This design was run with modified .lib files in place of the original ASAP7 PDK's. Gate delays, capacitances and power were changed (see the excerpt below), so these are not the results of the original ASAP7. The PDK's .lef, .gds and wire RC files are unchanged.

[config.mk]
export PLATFORM = asap7
export DESIGN_NAME = sensor_pulse_emitter
export DESIGN_NICKNAME = d
export VERILOG_FILES = /design/src/rtl/sensor_pulse_emitter_pkg.sv /design/src/rtl/sensor_pulse_emitter_channel.sv /design/src/rtl/sensor_pulse_emitter.sv
export SDC_FILE = /design/constraint.sdc
export NUM_CORES = 1
export LEC_CHECK = 0
export BC_NLDM_LIB_FILES = /design/modified/asap7sc7p5t_AO_RVT_FF_nldm_211120.lib /design/modified/asap7sc7p5t_INVBUF_RVT_FF_nldm_220122.lib /design/modified/asap7sc7p5t_OA_RVT_FF_nldm_211120.lib /design/modified/asap7sc7p5t_SIMPLE_RVT_FF_nldm_211120.lib /design/modified/asap7sc7p5t_SEQ_RVT_FF_nldm_220123.lib
export BUFFER_PORTS_ARGS = -buffer_cell BUFx2_ASAP7_75t_R
export CAP_MARGIN = 20
export CORE_MARGIN = 1.2
export CORE_UTILIZATION = 60
export CORNER = BC
export DETAILED_ROUTE_END_ITERATION = 6
export PLACE_DENSITY = 0.92
export SYNTH_ARGS = -nofsm -noshare
export SYNTH_HDL_FRONTEND = slang
export SYNTH_SLANG_ARGS = --single-unit
[constraint.sdc]
# times in ps, capacitances in fF
create_clock -name clock -period 310 [get_ports clock]
set_input_delay 62 -clock clock [delete_from_list [all_inputs] [get_ports clock]]
set_output_delay 62 -clock clock [all_outputs]
set_load 1 [all_outputs]
[src/rtl/sensor_pulse_emitter_pkg.sv]
// Shared types for the four-channel pulse-train emitter.
// Holds the channel state enum, command bundle and command normaliser.
package sensor_pulse_emitter_pkg;

    localparam int CMD_CNT_W   = 16;
    localparam int CMD_NUM_W   = 8;
    localparam int DEF_MIN_GAP = 3;

    typedef enum logic [1:0] {
        ST_IDLE,
        ST_HIGH,
        ST_LOW,
        ST_GUARD
    } ch_state_t;

    typedef struct packed {
        logic [CMD_CNT_W-1:0] high;
        logic [CMD_CNT_W-1:0] low;
        logic [CMD_NUM_W-1:0] num;
    } cmd_t;

    // Zero high length becomes one cycle; low is stretched to the guard gap.
    function automatic cmd_t norm_cmd(
        input logic [CMD_CNT_W-1:0] high,
        input logic [CMD_CNT_W-1:0] low,
        input logic [CMD_NUM_W-1:0] num,
        input logic [CMD_CNT_W-1:0] min_gap
    );
        cmd_t c;
        c.high = (high == '0) ? CMD_CNT_W'(1) : high;
        c.low  = (low < min_gap) ? min_gap : low;
        c.num  = num;
        return c;
    endfunction

endpackage

[src/rtl/sensor_pulse_emitter_channel.sv]
// One emitter channel: FSM, phase counters and registered pulse output.
// PULSE_INVERT_EN selects an active-low output level.
module sensor_pulse_emitter_channel
    import sensor_pulse_emitter_pkg::*;
#(
    parameter int MIN_GAP = DEF_MIN_GAP
) (
    input  logic clock,
    input  logic reset_n,
    input  logic accept,
    input  logic abort,
    input  cmd_t cmd,
    output logic pulse,
    output logic busy,
    output logic done
);

`ifdef PULSE_INVERT_EN
    localparam logic ACT_LVL  = 1'b0;
`else
    localparam logic ACT_LVL  = 1'b1;
`endif
    localparam logic IDLE_LVL = ~ACT_LVL;

    localparam logic [CMD_CNT_W-1:0] GAP_LD = CMD_CNT_W'(MIN_GAP - 1);

    ch_state_t            state;
    logic [CMD_CNT_W-1:0] cnt;
    logic [CMD_CNT_W-1:0] hi_len;
    logic [CMD_CNT_W-1:0] lo_len;
    logic [CMD_NUM_W-1:0] rem;

    assign busy = (state != ST_IDLE);

    always_ff @(posedge clock or negedge reset_n) begin
        if (!reset_n) begin
            state  <= ST_IDLE;
            cnt    <= '0;
            hi_len <= '0;
            lo_len <= '0;
            rem    <= '0;
            pulse  <= IDLE_LVL;
            done   <= 1'b0;
        end else begin
            done <= 1'b0;
            unique case (state)
                ST_IDLE: begin
                    if (accept) begin
                        state  <= ST_HIGH;
                        cnt    <= cmd.high - 1'b1;
                        hi_len <= cmd.high;
                        lo_len <= cmd.low;
                        rem    <= cmd.num;
                        pulse  <= ACT_LVL;
                    end
                end
                ST_HIGH: begin
                    if (abort || (cnt == '0 && rem == CMD_NUM_W'(1))) begin
                        state <= ST_GUARD;
                        cnt   <= GAP_LD;
                        pulse <= IDLE_LVL;
                    end else if (cnt != '0) begin
                        cnt <= cnt - 1'b1;
                    end else begin
                        state <= ST_LOW;
                        cnt   <= lo_len - 1'b1;
                        pulse <= IDLE_LVL;
                    end
                end
                ST_LOW: begin
                    if (abort) begin
                        state <= ST_GUARD;
                        cnt   <= GAP_LD;
                    end else if (cnt != '0) begin
                        cnt <= cnt - 1'b1;
                    end else begin
                        // rem stays 0 for continuous trains
                        state <= ST_HIGH;
                        cnt   <= hi_len - 1'b1;
                        pulse <= ACT_LVL;
                        if (rem != '0) rem <= rem - 1'b1;
                    end
                end
                ST_GUARD: begin
                    if (cnt != '0) begin
                        cnt <= cnt - 1'b1;
                    end else begin
                        state <= ST_IDLE;
                        done  <= 1'b1;
                    end
                end
                default: state <= ST_IDLE;
            endcase
        end
    end

endmodule

[src/rtl/sensor_pulse_emitter.sv]
// Four-channel programmable pulse-train emitter with guaranteed low gaps.
// Build with PULSE_INVERT_EN for active-low pulse outputs.
module sensor_pulse_emitter
    import sensor_pulse_emitter_pkg::*;
#(
    parameter int NUM_CH  = 4,
    parameter int CNT_W   = CMD_CNT_W,
    parameter int NUM_W   = CMD_NUM_W,
    parameter int MIN_GAP = DEF_MIN_GAP
) (
    input  logic              clock,
    input  logic              reset_n,
    input  logic              cmd_valid,
    output logic              cmd_ready,
    input  logic [1:0]        cmd_channel,
    input  logic [CNT_W-1:0]  cmd_high,
    input  logic [CNT_W-1:0]  cmd_low,
    input  logic [NUM_W-1:0]  cmd_num,
    input  logic [NUM_CH-1:0] abort,
    output logic [NUM_CH-1:0] pulses,
    output logic [NUM_CH-1:0] busy,
    output logic [NUM_CH-1:0] done
);

    cmd_t              cmd_n;
    logic [NUM_CH-1:0] accept;

    assign cmd_ready = ~busy[cmd_channel];
    assign cmd_n     = norm_cmd(cmd_high, cmd_low, cmd_num,
                                CMD_CNT_W'(MIN_GAP));

    for (genvar i = 0; i < NUM_CH; i++) begin : g_ch
        assign accept[i] = cmd_valid && cmd_ready &&
                           (cmd_channel == 2'(i));

        sensor_pulse_emitter_channel #(
            .MIN_GAP (MIN_GAP)
        ) u_ch (
            .clock   (clock),
            .reset_n (reset_n),
            .accept  (accept[i]),
            .abort   (abort[i]),
            .cmd     (cmd_n),
            .pulse   (pulses[i]),
            .busy    (busy[i]),
            .done    (done[i])
        );
    end

endmodule

[asap7_excerpts/config.mk]
# From asap7/config.mk (excerpt)
# The design's config.mk overrides what is set with ?=.
export DONT_USE_CELLS          = *x1p*_ASAP7* *xp*_ASAP7*
export DONT_USE_CELLS          += SDF* ICG*
export IO_PLACER_H             ?= M4
export IO_PLACER_V             ?= M5
export MIN_ROUTING_LAYER       ?= M2
export MIN_CLK_ROUTING_LAYER   ?= M4
export MAX_ROUTING_LAYER       ?= M7
[asap7_excerpts/tech.lef]
# From asap7/lef/asap7_tech_1x_201209.lef (excerpt)
LAYER M1
  TYPE ROUTING ;
  DIRECTION VERTICAL ;
  PITCH 0.036 ;
  WIDTH 0.018 ;
END M1
LAYER M2
  TYPE ROUTING ;
  DIRECTION HORIZONTAL ;
  WIDTH 0.018 ;
  PITCH 0.045 0.036 ;
END M2
LAYER M3
  TYPE ROUTING ;
  DIRECTION VERTICAL ;
  PITCH 0.036 ;
  WIDTH 0.018 ;
END M3
LAYER M4
  TYPE ROUTING ;
  DIRECTION HORIZONTAL ;
  PITCH 0.048 ;
  WIDTH 0.024 ;
END M4
LAYER M5
  TYPE ROUTING ;
  DIRECTION VERTICAL ;
  PITCH 0.048 ;
  WIDTH 0.024 ;
END M5
LAYER M6
  TYPE ROUTING ;
  DIRECTION HORIZONTAL ;
  PITCH 0.064 ;
  WIDTH 0.032 ;
END M6
LAYER M7
  TYPE ROUTING ;
  DIRECTION VERTICAL ;
  PITCH 0.064 ;
  WIDTH 0.032 ;
  TYPE ROUTING ;
  DIRECTION VERTICAL ;
END M7
# From asap7/lef/asap7sc7p5t_28_R_1x_220121a.lef (excerpt)
SITE asap7sc7p5t
  CLASS CORE ;
  SIZE 0.054 BY 0.270 ;
END asap7sc7p5t
[asap7_excerpts/setRC.tcl]
# From asap7/setRC.tcl (excerpt)
# kohm/um and fF/um, for estimates until the routed wires are extracted.
set_layer_rc -layer M2 -resistance 4.62311E-02 -capacitance 1.84542E-01
set_layer_rc -layer M3 -resistance 3.63251E-02 -capacitance 1.53955E-01
set_layer_rc -layer M4 -resistance 2.03083E-02 -capacitance 1.89434E-01
set_layer_rc -layer M5 -resistance 1.93005E-02 -capacitance 1.71593E-01
set_layer_rc -layer M6 -resistance 1.18619E-02 -capacitance 1.76146E-01
set_layer_rc -layer M7 -resistance 1.25311E-02 -capacitance 1.47030E-01
set_wire_rc -signal -resistance 3.23151E-02 -capacitance 1.73323E-01
set_wire_rc -clock -resistance 5.13971E-02 -capacitance 1.44549E-01
[asap7_excerpts/modified/cells.lib]
/* modified .lib: these are not the original PDK's values */
/* Excerpt of the modified library that the flow read. It holds, for a selection of cell families,
   the type with the most instances after synthesis of run 1. It also covers part of the worst setup
   path after synthesis of run 1. Some of that path's arcs have their delay table, with only the
   index points near the path's slews and loads. Where several tables fit an arc's edges, the
   slowest sets its delay; tables that set no delay on this path are left out. The other tables are
   samples, cut to their first index points. Units and nominal conditions, the same in each file,
   are given once. Other cells, attributes and tables are omitted. */
/* /design/modified/asap7sc7p5t_AO_RVT_FF_nldm_211120.lib (modified) */
library (asap7sc7p5t_AO_RVT_FF_nldm_211120) {
  delay_model : table_lookup;
  capacitive_load_unit (1,ff);
  leakage_power_unit : "1pW";
  time_unit : "1ps";
  voltage_unit : "1V";
  nom_voltage : 0.77;
  lu_table_template (delay_template_7x7_x1) {
    variable_1 : input_net_transition;
    variable_2 : total_output_net_capacitance;
  }
  power_lut_template (power_template_7x7_x1) {
    variable_1 : input_transition_time;
    variable_2 : total_output_net_capacitance;
  }
  cell (AO21x1_ASAP7_75t_R) {
    area : 0.08748;
    leakage_power () {
      value : 38.5471;
    }
    pin (Y) {
      direction : output;
      function : "(A1 * A2) + (B)";
      timing () {
        related_pin : "A2";
        timing_sense : positive_unate;
        timing_type : combinational;
        cell_rise (delay_template_7x7_x1) {
          index_1 ("10, 20, 40");
          index_2 ("0.72, 1.44, 2.88");
          values ( \
            "14.3239, 16.6819, 20.9158", \
            "16.581, 18.9967, 23.2604", \
            "19.3884, 21.7903, 26.1175" \
          );
        }
      }
      internal_power () {
        related_pin : "B";
        when : "(!A1 * !A2)";
        rise_power (power_template_7x7_x1) {
          index_1 ("5, 10, 20");
          index_2 ("0.72, 1.44, 2.88");
          values ( \
            "0.209266, 0.219111, 0.227648", \
            "0.199218, 0.207319, 0.216156", \
            "0.193334, 0.200678, 0.21001" \
          );
        }
      }
    }
    pin (A1) {
      direction : input;
      capacitance : 0.427806;
      rise_capacitance : 0.427806;
      fall_capacitance : 0.422002;
    }
    pin (A2) {
      direction : input;
      capacitance : 0.437579;
      rise_capacitance : 0.437579;
      fall_capacitance : 0.437461;
    }
    pin (B) {
      direction : input;
      capacitance : 0.437779;
      rise_capacitance : 0.432504;
      fall_capacitance : 0.437779;
    }
  }
}
/* /design/modified/asap7sc7p5t_INVBUF_RVT_FF_nldm_220122.lib (modified) */
library (asap7sc7p5t_INVBUF_RVT_FF_nldm_211120) {
  lu_table_template (delay_template_7x7_x1) {
    variable_1 : input_net_transition;
    variable_2 : total_output_net_capacitance;
  }
  cell (BUFx2_ASAP7_75t_R) {
    area : 0.0729;
    leakage_power () {
      value : 47.8382;
    }
    pin (Y) {
      direction : output;
      function : "A";
      timing () {
        related_pin : "A";
        timing_sense : positive_unate;
        timing_type : combinational;
        cell_fall (delay_template_7x7_x1) {
          index_1 ("5, 10");
          index_2 ("2.88, 5.76");
          values ( \
            "14.045, 17.4789", \
            "15.5206, 18.9282" \
          );
        }
      }
    }
    pin (A) {
      direction : input;
      capacitance : 0.392389;
      rise_capacitance : 0.392389;
      fall_capacitance : 0.39216;
    }
  }
  cell (INVx1_ASAP7_75t_R) {
    area : 0.04374;
    leakage_power () {
      value : 16.3081;
    }
    pin (Y) {
      direction : output;
      function : "!A";
      timing () {
        related_pin : "A";
        timing_sense : negative_unate;
        timing_type : combinational;
        cell_rise (delay_template_7x7_x1) {
          index_1 ("5, 10, 20");
          index_2 ("0.72, 1.44");
          values ( \
            "3.96401, 5.47127", \
            "5.09206, 6.75476", \
            "6.68848, 8.89704" \
          );
        }
      }
    }
    pin (A) {
      direction : input;
      capacitance : 0.622182;
      rise_capacitance : 0.622147;
      fall_capacitance : 0.622182;
    }
  }
}
/* /design/modified/asap7sc7p5t_OA_RVT_FF_nldm_211120.lib (modified) */
library (asap7sc7p5t_OA_RVT_FF_nldm_211120) {
  lu_table_template (delay_template_7x7_x1) {
    variable_1 : input_net_transition;
    variable_2 : total_output_net_capacitance;
  }
  cell (OA211x2_ASAP7_75t_R) {
    area : 0.11664;
    pin (Y) {
      direction : output;
      function : "(A1 * B * C) + (A2 * B * C)";
      timing () {
        related_pin : "B";
        timing_sense : positive_unate;
        timing_type : combinational;
        when : "(A1 * !A2 * C)";
        cell_rise (delay_template_7x7_x1) {
          index_1 ("5, 10");
          index_2 ("1.44, 2.88, 5.76");
          values ( \
            "22.7832, 26.0593, 31.5047", \
            "23.9454, 27.2203, 32.6682" \
          );
        }
      }
    }
    pin (A1) {
      direction : input;
      capacitance : 0.546578;
      rise_capacitance : 0.542005;
      fall_capacitance : 0.546578;
    }
    pin (A2) {
      direction : input;
      capacitance : 0.576123;
      rise_capacitance : 0.575768;
      fall_capacitance : 0.576123;
    }
    pin (B) {
      direction : input;
      capacitance : 0.441387;
      rise_capacitance : 0.441387;
      fall_capacitance : 0.434594;
    }
    pin (C) {
      direction : input;
      capacitance : 0.451734;
      rise_capacitance : 0.451734;
      fall_capacitance : 0.443533;
    }
  }
  cell (OA21x2_ASAP7_75t_R) {
    area : 0.10206;
    leakage_power () {
      value : 98.2662;
    }
    pin (Y) {
      direction : output;
      function : "(A1 * B) + (A2 * B)";
    }
    pin (A1) {
      direction : input;
      capacitance : 0.624541;
      rise_capacitance : 0.616221;
      fall_capacitance : 0.624541;
    }
    pin (A2) {
      direction : input;
      capacitance : 0.654975;
      rise_capacitance : 0.654975;
      fall_capacitance : 0.654905;
    }
    pin (B) {
      direction : input;
      capacitance : 0.642684;
      rise_capacitance : 0.642684;
      fall_capacitance : 0.635545;
    }
  }
}
/* /design/modified/asap7sc7p5t_SIMPLE_RVT_FF_nldm_211120.lib (modified) */
library (asap7sc7p5t_SIMPLE_RVT_FF_nldm_250407) {
  lu_table_template (delay_template_7x7) {
    variable_1 : input_net_transition;
    variable_2 : total_output_net_capacitance;
  }
  power_lut_template (power_template_7x7) {
    variable_1 : input_transition_time;
    variable_2 : total_output_net_capacitance;
  }
  cell (AND3x1_ASAP7_75t_R) {
    area : 0.08748;
    cell_leakage_power : 26.4377;
    leakage_power () {
      value : 26.4377;
    }
    pin (Y) {
      direction : output;
      function : "(A * B * C)";
      timing () {
        related_pin : "A";
        timing_sense : positive_unate;
        timing_type : combinational;
        cell_rise (delay_template_7x7) {
          index_1 ("5, 10, 20");
          index_2 ("0.72, 1.44");
          values ( \
            "11.0637, 12.8619", \
            "11.9458, 13.7339", \
            "13.6942, 15.4917" \
          );
        }
      }
    }
    pin (A) {
      direction : input;
      capacitance : 0.542257;
      rise_capacitance : 0.54151;
      fall_capacitance : 0.542257;
    }
    pin (B) {
      direction : input;
      capacitance : 0.508331;
      rise_capacitance : 0.508331;
      fall_capacitance : 0.499059;
    }
    pin (C) {
      direction : input;
      capacitance : 0.535696;
      rise_capacitance : 0.535696;
      fall_capacitance : 0.525787;
    }
  }
  cell (MAJx2_ASAP7_75t_R) {
    area : 0.13122;
    cell_leakage_power : 64.8677;
    leakage_power () {
      value : 64.8677;
    }
    pin (Y) {
      direction : output;
      function : "(A * B) + (A * C) + (B * C)";
      timing () {
        related_pin : "A";
        timing_sense : positive_unate;
        timing_type : combinational;
        cell_rise (delay_template_7x7) {
          index_1 ("5, 10");
          index_2 ("1.44, 2.88");
          values ( \
            "19.5926, 22.6238", \
            "21.2954, 24.322" \
          );
        }
      }
    }
    pin (A) {
      direction : input;
      capacitance : 0.646887;
      rise_capacitance : 0.646887;
      fall_capacitance : 0.646587;
    }
    pin (B) {
      direction : input;
      capacitance : 1.22569;
      rise_capacitance : 1.21486;
      fall_capacitance : 1.22569;
    }
    pin (C) {
      direction : input;
      capacitance : 1.05552;
      rise_capacitance : 1.05302;
      fall_capacitance : 1.05552;
    }
  }
  cell (NAND2x1_ASAP7_75t_R) {
    area : 0.08748;
    cell_leakage_power : 36.5114;
    leakage_power () {
      value : 36.5114;
    }
    pin (Y) {
      direction : output;
      function : "(!A) + (!B)";
      timing () {
        related_pin : "A";
        timing_sense : negative_unate;
        timing_type : combinational;
        cell_rise (delay_template_7x7) {
          index_1 ("5, 10");
          index_2 ("0.72, 1.44");
          values ( \
            "6.97945, 8.78148", \
            "8.45458, 10.2674" \
          );
        }
      }
    }
    pin (A) {
      direction : input;
      capacitance : 1.06819;
      rise_capacitance : 1.06819;
      fall_capacitance : 1.03486;
    }
    pin (B) {
      direction : input;
      capacitance : 1.06974;
      rise_capacitance : 1.06815;
      fall_capacitance : 1.06974;
    }
  }
  cell (NOR2x1_ASAP7_75t_R) {
    area : 0.08748;
    cell_leakage_power : 34.8634;
    leakage_power () {
      value : 34.8634;
    }
    pin (Y) {
      direction : output;
      function : "(!A * !B)";
      internal_power () {
        related_pin : "B";
        rise_power (power_template_7x7) {
          index_1 ("5, 10");
          index_2 ("0.72, 1.44, 2.88");
          values ( \
            "0.722643, 0.739344, 0.752775", \
            "0.704076, 0.717925, 0.736177" \
          );
        }
      }
    }
    pin (A) {
      direction : input;
      capacitance : 0.860658;
      rise_capacitance : 0.831673;
      fall_capacitance : 0.860658;
    }
    pin (B) {
      direction : input;
      capacitance : 0.87231;
      rise_capacitance : 0.87231;
      fall_capacitance : 0.870762;
    }
  }
  cell (NOR3x1_ASAP7_75t_R) {
    area : 0.16038;
    pin (Y) {
      direction : output;
      function : "(!A * !B * !C)";
      timing () {
        related_pin : "A";
        timing_sense : negative_unate;
        timing_type : combinational;
        cell_rise (delay_template_7x7) {
          index_1 ("10, 20, 40");
          index_2 ("2.88, 5.76");
          values ( \
            "11.3208, 17.5497", \
            "13.696, 19.945", \
            "17.12, 24.6841" \
          );
        }
      }
    }
    pin (A) {
      direction : input;
      capacitance : 1.13383;
      rise_capacitance : 1.13383;
      fall_capacitance : 1.13011;
    }
    pin (B) {
      direction : input;
      capacitance : 1.10323;
      rise_capacitance : 1.0643;
      fall_capacitance : 1.10323;
    }
    pin (C) {
      direction : input;
      capacitance : 1.07219;
      rise_capacitance : 1.02903;
      fall_capacitance : 1.07219;
    }
  }
  cell (OR2x2_ASAP7_75t_R) {
    area : 0.08748;
    pin (Y) {
      direction : output;
      function : "(A) + (B)";
      timing () {
        related_pin : "B";
        timing_sense : positive_unate;
        timing_type : combinational;
        cell_rise (delay_template_7x7) {
          index_1 ("10, 20");
          index_2 ("1.44, 2.88, 5.76");
          values ( \
            "9.92838, 11.4765, 14.2125", \
            "11.7607, 13.3071, 16.0445" \
          );
        }
      }
    }
    pin (A) {
      direction : input;
      capacitance : 0.562637;
      rise_capacitance : 0.550281;
      fall_capacitance : 0.562637;
    }
    pin (B) {
      direction : input;
      capacitance : 0.560601;
      rise_capacitance : 0.560601;
      fall_capacitance : 0.560042;
    }
  }
  cell (OR3x1_ASAP7_75t_R) {
    area : 0.08748;
    cell_leakage_power : 28.3946;
    leakage_power () {
      value : 28.3946;
    }
    pin (Y) {
      direction : output;
      function : "(A) + (B) + (C)";
    }
    pin (A) {
      direction : input;
      capacitance : 0.640621;
      rise_capacitance : 0.640621;
      fall_capacitance : 0.639418;
    }
    pin (B) {
      direction : input;
      capacitance : 0.600923;
      rise_capacitance : 0.589431;
      fall_capacitance : 0.600923;
    }
    pin (C) {
      direction : input;
      capacitance : 0.633343;
      rise_capacitance : 0.6205;
      fall_capacitance : 0.633343;
    }
  }
  cell (TIEHIx1_ASAP7_75t_R) {
    area : 0.04374;
    cell_leakage_power : 0.605392;
    leakage_power () {
      value : 0.605392;
    }
    pin (H) {
      direction : output;
      function : "1";
    }
  }
  cell (XNOR2x1_ASAP7_75t_R) {
    area : 0.17496;
    pin (Y) {
      direction : output;
      function : "(A * B) + (!A * !B)";
      timing () {
        related_pin : "B";
        timing_sense : positive_unate;
        timing_type : combinational;
        when : "A";
        cell_rise (delay_template_7x7) {
          index_1 ("10, 20");
          index_2 ("0.72, 1.44, 2.88");
          values ( \
            "14.9426, 16.3553, 18.7648", \
            "16.6301, 18.0579, 20.4864" \
          );
        }
      }
    }
    pin (A) {
      direction : input;
      capacitance : 1.17685;
      rise_capacitance : 1.14561;
      fall_capacitance : 1.17685;
    }
    pin (B) {
      direction : input;
      capacitance : 1.18947;
      rise_capacitance : 1.17946;
      fall_capacitance : 1.18947;
    }
  }
  cell (XNOR2x2_ASAP7_75t_R) {
    area : 0.16038;
    cell_leakage_power : 120.405;
    leakage_power () {
      value : 120.405;
    }
    pin (Y) {
      direction : output;
      function : "(A * B) + (!A * !B)";
    }
    pin (A) {
      direction : input;
      capacitance : 0.757568;
      rise_capacitance : 0.753081;
      fall_capacitance : 0.757568;
    }
    pin (B) {
      direction : input;
      capacitance : 0.710038;
      rise_capacitance : 0.710038;
      fall_capacitance : 0.642752;
    }
  }
}
/* /design/modified/asap7sc7p5t_SEQ_RVT_FF_nldm_220123.lib (modified) */
library (asap7sc7p5t_SEQ_RVT_FF_nldm_220123) {
  lu_table_template (delay_template_7x7) {
    variable_1 : input_net_transition;
    variable_2 : total_output_net_capacitance;
  }
  power_lut_template (passive_power_template_7x1) {
    variable_1 : input_transition_time;
  }
  cell (DFFASRHQNx1_ASAP7_75t_R) {
    area : 0.37908;
    leakage_power () {
      value : 108.682;
    }
    pin (QN) {
      direction : output;
      function : "IQN";
      timing () {
        related_pin : "CLK";
        timing_sense : non_unate;
        timing_type : rising_edge;
        cell_rise (delay_template_7x7) {
          index_1 ("5, 10, 20");
          index_2 ("0.72, 1.44");
          values ( \
            "34.3578, 37.6425", \
            "35.7669, 39.0609", \
            "38.2851, 41.5796" \
          );
        }
      }
    }
    pin (CLK) {
      direction : input;
      capacitance : 0.488057;
      rise_capacitance : 0.488057;
      fall_capacitance : 0.487869;
      internal_power () {
        when : "(!D * !RESETN * !SETN * !QN)";
        rise_power (passive_power_template_7x1) {
          index_1 ("5, 10");
          values ( \
            "0.6021, 0.593388" \
          );
        }
      }
    }
    pin (D) {
      direction : input;
      capacitance : 0.604726;
      rise_capacitance : 0.604726;
      fall_capacitance : 0.601896;
    }
    pin (RESETN) {
      direction : input;
      capacitance : 0.778822;
      rise_capacitance : 0.778822;
      fall_capacitance : 0.776294;
    }
    pin (SETN) {
      direction : input;
      capacitance : 1.12953;
      rise_capacitance : 1.12725;
      fall_capacitance : 1.12953;
    }
    ff (IQN,IQNN) {
      clear : "!SETN";
      clocked_on : "CLK";
      next_state : "!D";
      preset : "!RESETN";
    }
  }
}
# results with the modified .lib
* Use of the excerpt's cells after synthesis of run 1
** Cells by type
- AO21x1 :: count 270, total area 23.620 µm²
- DFFASRHQNx1 :: count 240, total area 90.979 µm²
- BUFx2 :: count 159, total area 11.591 µm²
- NOR2x1 :: count 145, total area 12.685 µm²
- AND3x1 :: count 110, total area 9.623 µm²
- OA21x2 :: count 103, total area 10.512 µm²
- NAND2x1 :: count 97, total area 8.486 µm²
- INVx1 :: count 79, total area 3.455 µm²
- XNOR2x2 :: count 78, total area 12.510 µm²
- OR3x1 :: count 46, total area 4.024 µm²
- OA211x2 :: count 43, total area 5.016 µm²
- OR2x2 :: count 19, total area 1.662 µm²
- NOR3x1 :: count 3, total area 0.481 µm²
- MAJx2 :: count 2, total area 0.262 µm²
- XNOR2x1 :: count 1, total area 0.175 µm²
- TIEHIx1 :: count 1, total area 0.044 µm²
- types not in the excerpt (30) :: count 445, total area 55.244 µm²
- total :: count 1841, total area 250.368 µm²

* Worst setup path after synthesis of run 1, arc by arc
OpenSTA, ideal clock, no wires.
** Launch
- Path kind :: input-to-reg
- Input arrival :: 62.0 ps
** Arc by arc
- BUFx2 :: timing arc A to Y, transitions fall to fall, input transition 0.0 ps, fanout 8, output load 4.22 fF, arc delay 14.2 ps
- OR5x1 :: timing arc E to Y, transitions fall to fall, input transition 12.2 ps, fanout 1, output load 0.47 fF, arc delay 20.8 ps
- BUFx3 :: timing arc A to Y, transitions fall to fall, input transition 6.6 ps, fanout 7, output load 5.46 fF, arc delay 15.1 ps
- NOR3x1 :: timing arc A to Y, transitions fall to rise, input transition 11.1 ps, fanout 7, output load 3.94 fF, arc delay 13.9 ps
- AO21x1 :: timing arc A2 to Y, transitions rise to rise, input transition 24.0 ps, fanout 1, output load 0.47 fF, arc delay 16.3 ps
- BUFx3 :: timing arc A to Y, transitions rise to rise, input transition 7.1 ps, fanout 9, output load 7.00 fF, arc delay 16.1 ps
- XNOR2x1 :: timing arc B to Y, transitions rise to rise, input transition 15.4 ps, fanout 4, output load 1.57 fF, arc delay 17.5 ps
- OR2x2 :: timing arc B to Y, transitions rise to rise, input transition 16.8 ps, fanout 1, output load 0.44 fF, arc delay 10.1 ps
- OA211x2 :: timing arc B to Y, transitions rise to rise, input transition 3.6 ps, fanout 1, output load 0.62 fF, arc delay 20.6 ps
- OA21x2 :: timing arc A1 to Y, transitions rise to rise, input transition 8.9 ps, fanout 1, output load 0.60 fF, arc delay 17.6 ps
** End of the path
- Arrival :: 224.2 ps
- Required time :: 296.3 ps
- Path slack :: 72.1 ps

# results with the modified .lib
==> results of run 1 <==
stage by stage:
step	util, %	power [mW]	cell area (µm²)	hold slack [ps]	cells
final	65.57	8.744	270.3	6.961	2216
after floorplan	-	6.613	260.8	34.22	2080
after global placement	63.04	6.701	259.9	38.51	2151
after detailed placement	63.04	6.757	259.9	38.61	2151
after CTS	65.57	8.689	270.3	15.21	2216
after global routing	65.57	8.887	270.3	8.734	2216
kinds of logic (layout without fill, tap and decap cells):
logic type	after synthesis	after routing	synth area share, %
AO/OA/AOI/OAI	616	616	26.10
AND/OR/NAND/NOR	587	587	21.63
buffers and inverters	250	236	6.511
flip-flops	240	240	36.34
XOR/XNOR	145	145	9.294
adder cells (fa/ha/maj)	2	2	0.1048
other	1	240	0.01747
layer usage:
metal	global-route usage, %	part of all wire [%]	wire, µm	vias to the layer above
M1	-	-	-	6661
M2	31.49	29	1809	10310
M3	27.87	49	3035	2005
M4	4.967	18	1129	167
M5	2.660	2.7	166	10
M6	0.03521	0.16	10	0
M7	0	0	0	-
critical path: stages, from the launching register on:
cell and delay (ps):
DFFASRHQNx1 65, AND2x2 21, INVx1 6, BUFx3 19, OA211x2 31, NOR2x1 9, BUFx2 13
state kept, by name, indices dropped and copies added (netlist names):
register and flops:
g_ch.u_ch.lo_len 64, g_ch.u_ch.rem 32, g_ch.u_ch.cnt 64, g_ch.u_ch.state 8
g_ch.u_ch.pulse 4, g_ch.u_ch.hi_len 64, g_ch.u_ch.done 4
synth_stat cells (2+ instances only):
library cell and n:
OR3x1 46, OAI21x1 23, OAI22x1 15, INVx1 79, BUFx6f 3, AND2x2 60
OA31x2 2, AOI22x1 22, AND3x1 110, AOI21x1 70, OA22x2 6, NAND2x1 97
MAJx2 2, DFFASRHQNx1 240, OA211x2 43, AO222x2 2, OA21x2 103, AO21x1 270
XOR2x2 66, BUFx3 8, AO22x1 16, NOR3x1 3, NOR2x1 145, AND4x2 2
OR5x1 5, XNOR2x2 78, BUFx2 159, AND5x1 24, AO221x1 18, NAND3x1 6
AND4x1 55, OR4x1 13, OR2x2 19, AO31x2 2, AO32x1 18
layout make-up:
cell class,count,area [µm²],share of cell area (%)
Clock buffer,61,10.13,3.749
Timing Repair Buffer,92,7.538,2.789
Clock inverter,4,0.2770,0.1025
Multi-Input combinational cell,1350,143.0,52.92
Tap cell,150,4.374,1.618
Tie cell,240,10.50,3.884
Inverter,79,3.455,1.278
Sequential cell,240,90.98,33.66
power by group:
| part | total (mW) | switching [mW] | leakage (nW) | internal, mW |
|---|---|---|---|---|
| combinational | 3.19 | 1.01 | 71.0 | 2.18 |
| clock | 1.96 | 0.434 | 5.01 | 1.52 |
| sequential | 3.59 | 0.532 | 16.4 | 3.06 |
how the worst max path moves through the flow:
| stage | from | slack (ps) | end |
|---|---|---|---|
| final | g_ch[0].u_ch.state[0]$_DFFE_PN0P_ | 18 | cmd_ready |
| after global routing | g_ch[0].u_ch.state[0]$_DFFE_PN0P_ | 12 | cmd_ready |
| after CTS | g_ch[0].u_ch.state[0]$_DFFE_PN0P_ | 19 | cmd_ready |
| after detailed placement | cmd_channel[0] | 52 | g_ch[1].u_ch.cnt[7]$_DFFE_PN0P_ |
| after global placement | cmd_channel[0] | 54 | g_ch[1].u_ch.cnt[7]$_DFFE_PN0P_ |
| after floorplan | cmd_high[3] | 72 | g_ch[2].u_ch.cnt[1]$_DFFE_PN0P_ |
==> impl_results.md, run 1 <==
* Clock buffer count from CTS at 40
* Fillers at 1900
* WL final at 6151 µm
* Final hold viol count at 0
* Synth Cell Area at 250.4 µm²
* Residual DRC at 0
* Die H at 22.83 µm
* Worst r2r path cells at 6
* Mean area per synthesized cell at 0.1360 µm²
* FFs w/ async S/R, synth at 100.0%
* YS warnings at 1
* Vias in the first global route at 16760
* Clock Tree Buf Depth at 3
* GRT overflow at 0
* DR vias at 19160
* CTS tree: done
* Die Width at 22.83 µm
* Pre-CTS setup slack at 52.03 ps
* Max-slew violation count at 0
* Startpoint types: flop
* Fmax at 3420 MHz
* Largest net degree at the start of global routing at 63
* Most common cell after layout, fill and taps aside: AO21x1
* Yosys reg bits at 240
* Clk slew on worst S/H paths at 9 ps
* Inserted Diodes at 0
* Setup_tns at 0 ps
* Nets at 2092
* WL/cell at 2.776 µm
* H-tree depth at 2
* ANT nets after route at 0
* DR iter-0 viols at 675
* Share of the synthesized area in the top cell type at 36.34%
* RSZ-0062 raised after global routing: no
* Gpl congestion at 0.6391
* FF-to-FF setup slack at 59 ps
* Worst Skew at 5.218 ps
* Share of cells above drive strength 1 at 26.52%
* Skew-Pair Late Insertion Delay at 65 ps
* Worst slew pin tran at 168.6 ps
* Vias per Instance at 8.645
* Die ar. at 521.1 µm²
* GR Util All Layers at 13.71%
* Final setup violation count at 0
* Final worst setup slack at 17.57 ps
* Most frequent cells in the layout: AO21x1, DFFASRHQNx1, TIEHIx1, NOR2x1, AND3x1
* Setup Fix Bufs, Post-CTS at 0
* Placement Rows at 75
* Status: completed
* Final period util at 94.33%
* 1st-pass router iterations at 4
* Yosys top cell by area: DFFASRHQNx1
* I/O Pins at 62
* PortBufs at 61
* Worst R2R End: g_ch[0].u_ch.cnt[1]$_DFFE_PN0P_
* Maxcap violations at 0
* Cts hold-fix bufs at 0
* Synth Flop Type: DFFASRHQNx1
* PwrDens at 32350 nW/µm²
* Initial core utilization at 60.73%
* Seq/Total Area, Yosys at 36.34%
* Hold Path Class: in -> async
* Setup crit end kind: output port
* Post-Syn Instances at 1841
* Distinct cells, synth at 46
* Worst EP arrival at 230 ps
* P&R area growth vs syn at 7.961%
* Peak VDD IR at 8.926 mV
* Synth top area cells: DFFASRHQNx1, AO21x1, NOR2x1
* Gates resized, CTS repair at 0
* Leak Pwr at 92.44 nW
* CP Data Required Time at 248 ps
* Core ar. at 412.3 µm²
* Worst R2R Start: g_ch[0].u_ch.state[0]$_DFFE_PN0P_
* Fin crit period at 292.4 ps
* CTS Sinks at 240
* Clock Root Buffer: BUFx4
* Post-DP HPWL at 4478 µm
* Worst Path Max Fanout at 16
* Rel. slew slack at 47.32%
* CP Class: reg -> out
* Global-route wire length before repair at 9231 µm
(Power assumes the default switching activity.)
==> run 2, diff against run 1 <==
--- a/config.mk
+++ b/config.mk
@@ -12,7 +12,8 @@
 export CORE_UTILIZATION = 60
 export CORNER = BC
 export DETAILED_ROUTE_END_ITERATION = 6
-export PLACE_DENSITY = 0.92
+export HOLD_SLACK_MARGIN = 6.0
+export PLACE_DENSITY = 0.85
 export SYNTH_ARGS = -nofsm -noshare
 export SYNTH_HDL_FRONTEND = slang
 export SYNTH_SLANG_ARGS = --single-unit
# results with the modified .lib
==> impl_results.md, run 2 (synthesized netlist as in run 1, its figures left out) <==
* Status: completed
* Top Registers: g_ch.u_ch.cnt x64, g_ch.u_ch.hi_len x64, g_ch.u_ch.lo_len x64
* Die ar. at 521.1 µm²
* Clk slew on worst S/H paths at 9 ps
* Gates resized, CTS repair at 0
* Residual DRC at 0
* Die Width at 22.83 µm
* Gpl congestion at 0.6326
* Clock Root Buffer: BUFx4
* Final hold viol count at 0
* I/O Pins at 62
* Largest net degree at the start of global routing at 59
* Final period util at 90.14%
* Dpl cells at 2150
* Worst Path Max Fanout at 17
* ANT nets after route at 0
* Worst EP arrival at 217 ps
* PortBufs at 61
* Global-route wire length before repair at 9173 µm
* Core ar. at 412.3 µm²
* Inserted Diodes at 0
* Setup crit end kind: output port
* DR vias at 18900
* Fmax at 3579 MHz
* Worst slew pin tran at 131.7 ps
* Placement Rows at 75
* Vias in the first global route at 16270
* Most common cell after layout, fill and taps aside: AO21x1
* GRT overflow at 0
* CP Class: reg -> out
* P&R area growth vs syn at 7.908%
* Max-slew violation count at 0
* Fillers at 2053
* Leak Pwr at 92.50 nW
* Finished Layout Cells at 2216
* Hold Path Class: in -> async
* GR Util All Layers at 13.74%
* Most frequent cells in the layout: AO21x1, DFFASRHQNx1, TIEHIx1, NOR2x1, AND3x1
* PwrDens at 32250 nW/µm²
* Nets at 2091
* WL/cell at 2.791 µm
* Skew-Pair Late Insertion Delay at 64 ps
* Fin crit period at 279.4 ps
* Post-DP HPWL at 4505 µm
* RSZ-0062 raised after global routing: no
* CTS Sinks at 240
* Initial core utilization at 60.73%
* H-tree depth at 2
* Startpoint types: flop
* Die H at 22.83 µm
* Maxcap violations at 0
* 1st-pass router iterations at 5
* Setup Fix Bufs, Post-CTS at 0
* CTS tree: done
* Clock buffer count from CTS at 40
* Cts hold-fix bufs at 0
* Final setup violation count at 0
* DR iter-0 viols at 610
* Share of cells above drive strength 1 at 26.52%
* CP Data Required Time at 248 ps
* Clock Tree Buf Depth at 3
* Setup_tns at 0 ps
* Peak VDD IR at 9.264 mV
* Worst Skew at 5.571 ps
* Vias per Instance at 8.528
* Rel. slew slack at 58.83%
* WL final at 6184 µm
run 2: changes by cell type in the layout (fill, tap and decap cells not counted):
cell    before  now
INVx3        1    2
INVx2        2    1
BUFx12       9    7
BUFx3       25   23
BUFx5       12   15
BUFx6f       6    7
run 2: critical path: stages (launching register included):
cell	delay (ps)
DFFASRHQNx1	34
BUFx3	21
AND2x2	20
INVx1	7
BUFx3	17
OA211x2	29
NOR2x1	9
BUFx2	13
run 2: cell type report:
type,instances,area (µm²),share of cell area (%)
clock inverters,4,0.2916,0.1079
well taps,150,4.374,1.619
repair buffers,91,7.509,2.779
multi-input cells,1350,143.0,52.95
tie cells,240,10.50,3.886
clock buffers,62,10.02,3.708
flip-flops and latches,240,90.98,33.68
inverters,79,3.455,1.279
run 2: worst paths after layout:
| check | from | end | slack [ps] | cells after the start |
|---|---|---|---|---|
| min in group clock | cmd_high[5] | g_ch[1].u_ch.hi_len[5]$_DFFE_PN0P_ | 17 | 2 |
| setup reg to reg | g_ch[3].u_ch.state[1]$_DFFE_PN0P_ | g_ch[3].u_ch.rem[6]$_DFFE_PN0P_ | 64 | 6 |
| hold / removal | reset_n | g_ch[3].u_ch.rem[7]$_DFFE_PN0P_ | 9 | 1 |
| setup / recovery | g_ch[2].u_ch.state[0]$_DFFE_PN0P_ | cmd_ready | 31 | 7 |
| max in group asynchronous | reset_n | g_ch[0].u_ch.cnt[14]$_DFFE_PN0P_ | 214 | 2 |
| hold reg to reg | g_ch[0].u_ch.pulse$_DFFE_PN0P_ | g_ch[0].u_ch.pulse$_DFFE_PN0P_ | 39 | 1 |
run 2: power breakdown:
group | internal, mW | leakage [nW] | switching, mW
Sequential | 3.06 | 16.4 | 0.522
Combinational | 2.18 | 71.1 | 1.02
Clock | 1.50 | 4.92 | 0.432
run 2: layer usage:
metal | wire length, µm | GRT usage, % | up-vias
M1 | - | - | 6660
M2 | 1881 | 30.98 | 10330
M3 | 3073 | 28.24 | 1717
M4 | 1073 | 5.406 | 180
M5 | 146 | 2.357 | 6
M6 | 9 | 0.1643 | 0
M7 | 0 | 0 | -
run 2: metrics by stage:
stage	utilization (%)	area (µm²)	setup WS (ps)	hold slack (ps)	total power [mW]
floorplan	-	260.8	72.15	34.22	6.613
global placement	63.03	259.9	61.10	37.55	6.719
detailed placement	63.03	259.9	59.82	37.62	6.766
CTS	65.53	270.2	29.22	11.21	8.670
global route	65.53	270.2	22.01	8.159	8.867
finish	65.53	270.2	30.57	9.245	8.712
==> run 3, diff against run 2 <==
--- a/config.mk
+++ b/config.mk
@@ -14,6 +14,7 @@
 export DETAILED_ROUTE_END_ITERATION = 6
 export HOLD_SLACK_MARGIN = 6.0
 export PLACE_DENSITY = 0.85
+export RECOVER_POWER = 100
 export SYNTH_ARGS = -nofsm -noshare
 export SYNTH_HDL_FRONTEND = slang
 export SYNTH_SLANG_ARGS = --single-unit
# results with the modified .lib
==> impl_results.md, run 3 (synthesized netlist as in run 1, its figures left out) <==
* Status: completed
* Top Registers: g_ch.u_ch.cnt x64, g_ch.u_ch.hi_len x64, g_ch.u_ch.lo_len x64
* DR iter-0 viols at 600
* M3 routed WL at 3084 µm
* Crit. Startpoint: g_ch[2].u_ch.state[0]$_DFFE_PN0P_
* Fin crit period at 288.0 ps
* Worst slew pin tran at 178.1 ps
* WL M2 at 1889 µm
* Final hold viol count at 0
* Die Width at 22.83 µm
* Vias per Instance at 8.583
* WL/cell at 2.800 µm
* Fillers at 2059
* Skew-Pair Late Insertion Delay at 65 ps
* 1st-pass router iterations at 4
* ANT nets after route at 0
* WL final at 6205 µm
* Pre-CTS setup slack at 59.82 ps
* Core ar. at 412.3 µm²
* Final setup violation count at 0
* Share of cells above drive strength 1 at 26.33%
* WHS Endpoint: g_ch[3].u_ch.hi_len[5]$_DFFE_PN0P_
* Hold path depth at 2
* PortBufs at 61
* I/O Pins at 62
* DP Area at 259.9 µm²
* Rel. slew slack at 44.33%
* PwrDens at 32310 nW/µm²
* FF-to-FF setup slack at 52 ps
* GRT overflow at 0
* Area taken by multi-input logic gates at 142.8 µm²
* Worst Path Max Fanout at 17
* DR WL M4 at 1073 µm
* Gates resized, CTS repair at 0
* Hold Path Class: in -> reg
* Setup crit end kind: output port
* Most common cell after layout, fill and taps aside: AO21x1
* Peak VDD IR at 9.253 mV
* Post-DP HPWL at 4505 µm
* Min Hold Slack at 17.18 ps
* Post-layout util at 65.29%
* DR vias at 19020
* Max incr delay on CP at 34 ps
* Gpl congestion at 0.6326
* Largest net degree at the start of global routing at 59
* Maxcap violations at 0
* Clock buffer count from CTS at 40
* P&R area growth vs syn at 7.501%
* Placement Rows at 75
* Cts hold-fix bufs at 0
* CP Data Required Time at 248 ps
* Die H at 22.83 µm
* RSZ-0062 raised after global routing: no
* CP Class: reg -> out
* Startpoint types: flop
* Fmax at 3473 MHz
* Inserted Diodes at 0
* Max-slew violation count at 0
* Register Area at 90.98 µm²
* Final period util at 92.90%
* H-tree depth at 2
* Clock Tree Buf Depth at 3
* Nets at 2091
* Vias in the first global route at 16270
* GR Util All Layers at 13.74%
* Global-route wire length before repair at 9173 µm
* Worst EP arrival at 226 ps
* Setup_tns at 0 ps
* Critical path, cell by cell: BUFx2, AND2x2, INVx1, BUFx3, OA211x2, NOR2x1, BUFx2
* CTS tree: done
* Setup Fix Bufs, Post-CTS at 0
* Worst R2R End: g_ch[2].u_ch.cnt[11]$_DFFE_PN0P_
* Most used cell, CP: BUFx2
* CTS Sinks at 240
* Die ar. at 521.1 µm²
* CP bufs+invs at 4
* Clk slew on worst S/H paths at 9 ps
* Most frequent cells in the layout: AO21x1, DFFASRHQNx1, TIEHIx1, NOR2x1, AND3x1
* Residual DRC at 0
* Leak Pwr at 91.68 nW
* Crit path max-delay family: buffers and inverters
* Clock Root Buffer: BUFx4
* Initial core utilization at 60.73%
* Worst Skew at 5.938 ps
* Hold Startpoint: cmd_high[5]
* Worst R2R Start: g_ch[2].u_ch.cnt[0]$_DFFE_PN0P_
* Critical path's slowest cell: DFFASRHQNx1
* Final worst setup slack at 22.02 ps
* Worst r2r path cells at 7
* Post-route cell area at 269.1 µm²
[run 3: worst reg2reg max path, stage delays in order, from the launching register on]
cell         delay (ps)
DFFASRHQNx1          51
AND4x1               28
AND5x1               36
NAND2x1              33
AO21x1               37
AO221x1              27
AO32x1               24
AO22x2               19
[run 3: layout make-up]
| type | count | area share [%] |
|---|---|---|
| Multi-Input combinational cell | 1350 | 53.05 |
| Inverter | 79 | 1.284 |
| Clock buffer | 62 | 3.722 |
| Sequential cell | 240 | 33.80 |
| Clock inverter | 4 | 0.1083 |
| Timing Repair Buffer | 91 | 2.508 |
| Tie cell | 240 | 3.900 |
| Tap cell | 150 | 1.625 |
[run 3: layer usage]
| layer | vias to the layer above | track usage (%) | part of all wire, % |
|---|---|---|---|
| M1 | 6660 | - | - |
| M2 | 10380 | 30.98 | 30 |
| M3 | 1799 | 28.24 | 50 |
| M4 | 172 | 5.406 | 17 |
| M5 | 8 | 2.357 | 2.4 |
| M6 | 0 | 0.1643 | 0.18 |
| M7 | - | 0 | 0 |
[run 3: worst max path at each step]
stage / endpoint / slack, ps / depth (start not counted)
2_1_floorplan: g_ch[2].u_ch.cnt[1]$_DFFE_PN0P_ / 72 / 10
3_3_place_gp: g_ch[3].u_ch.cnt[7]$_DFFE_PN0P_ / 61 / 8
3_5_place_dp: g_ch[3].u_ch.cnt[7]$_DFFE_PN0P_ / 60 / 8
4_1_cts: cmd_ready / 29 / 7
5_1_grt: cmd_ready / 14 / 7
6_report: cmd_ready / 22 / 7
[run 3: power by group]
| part | internal [mW] | total (mW) | leakage, nW | switching [mW] |
|---|---|---|---|---|
| logic | 2.16 | 3.18 | 70.3 | 1.02 |
| clock network | 1.50 | 1.93 | 4.92 | 0.431 |
| registers | 3.06 | 3.59 | 16.4 | 0.521 |
| total | 6.73 | 8.70 | 91.7 | 1.97 |
[run 3: metrics by stage]
step,std cells,power (mW)
floorplan,2080,6.613
global placement,2150,6.719
detailed placement,2150,6.766
CTS,2216,8.670
global route,2216,8.849
finish,2216,8.696
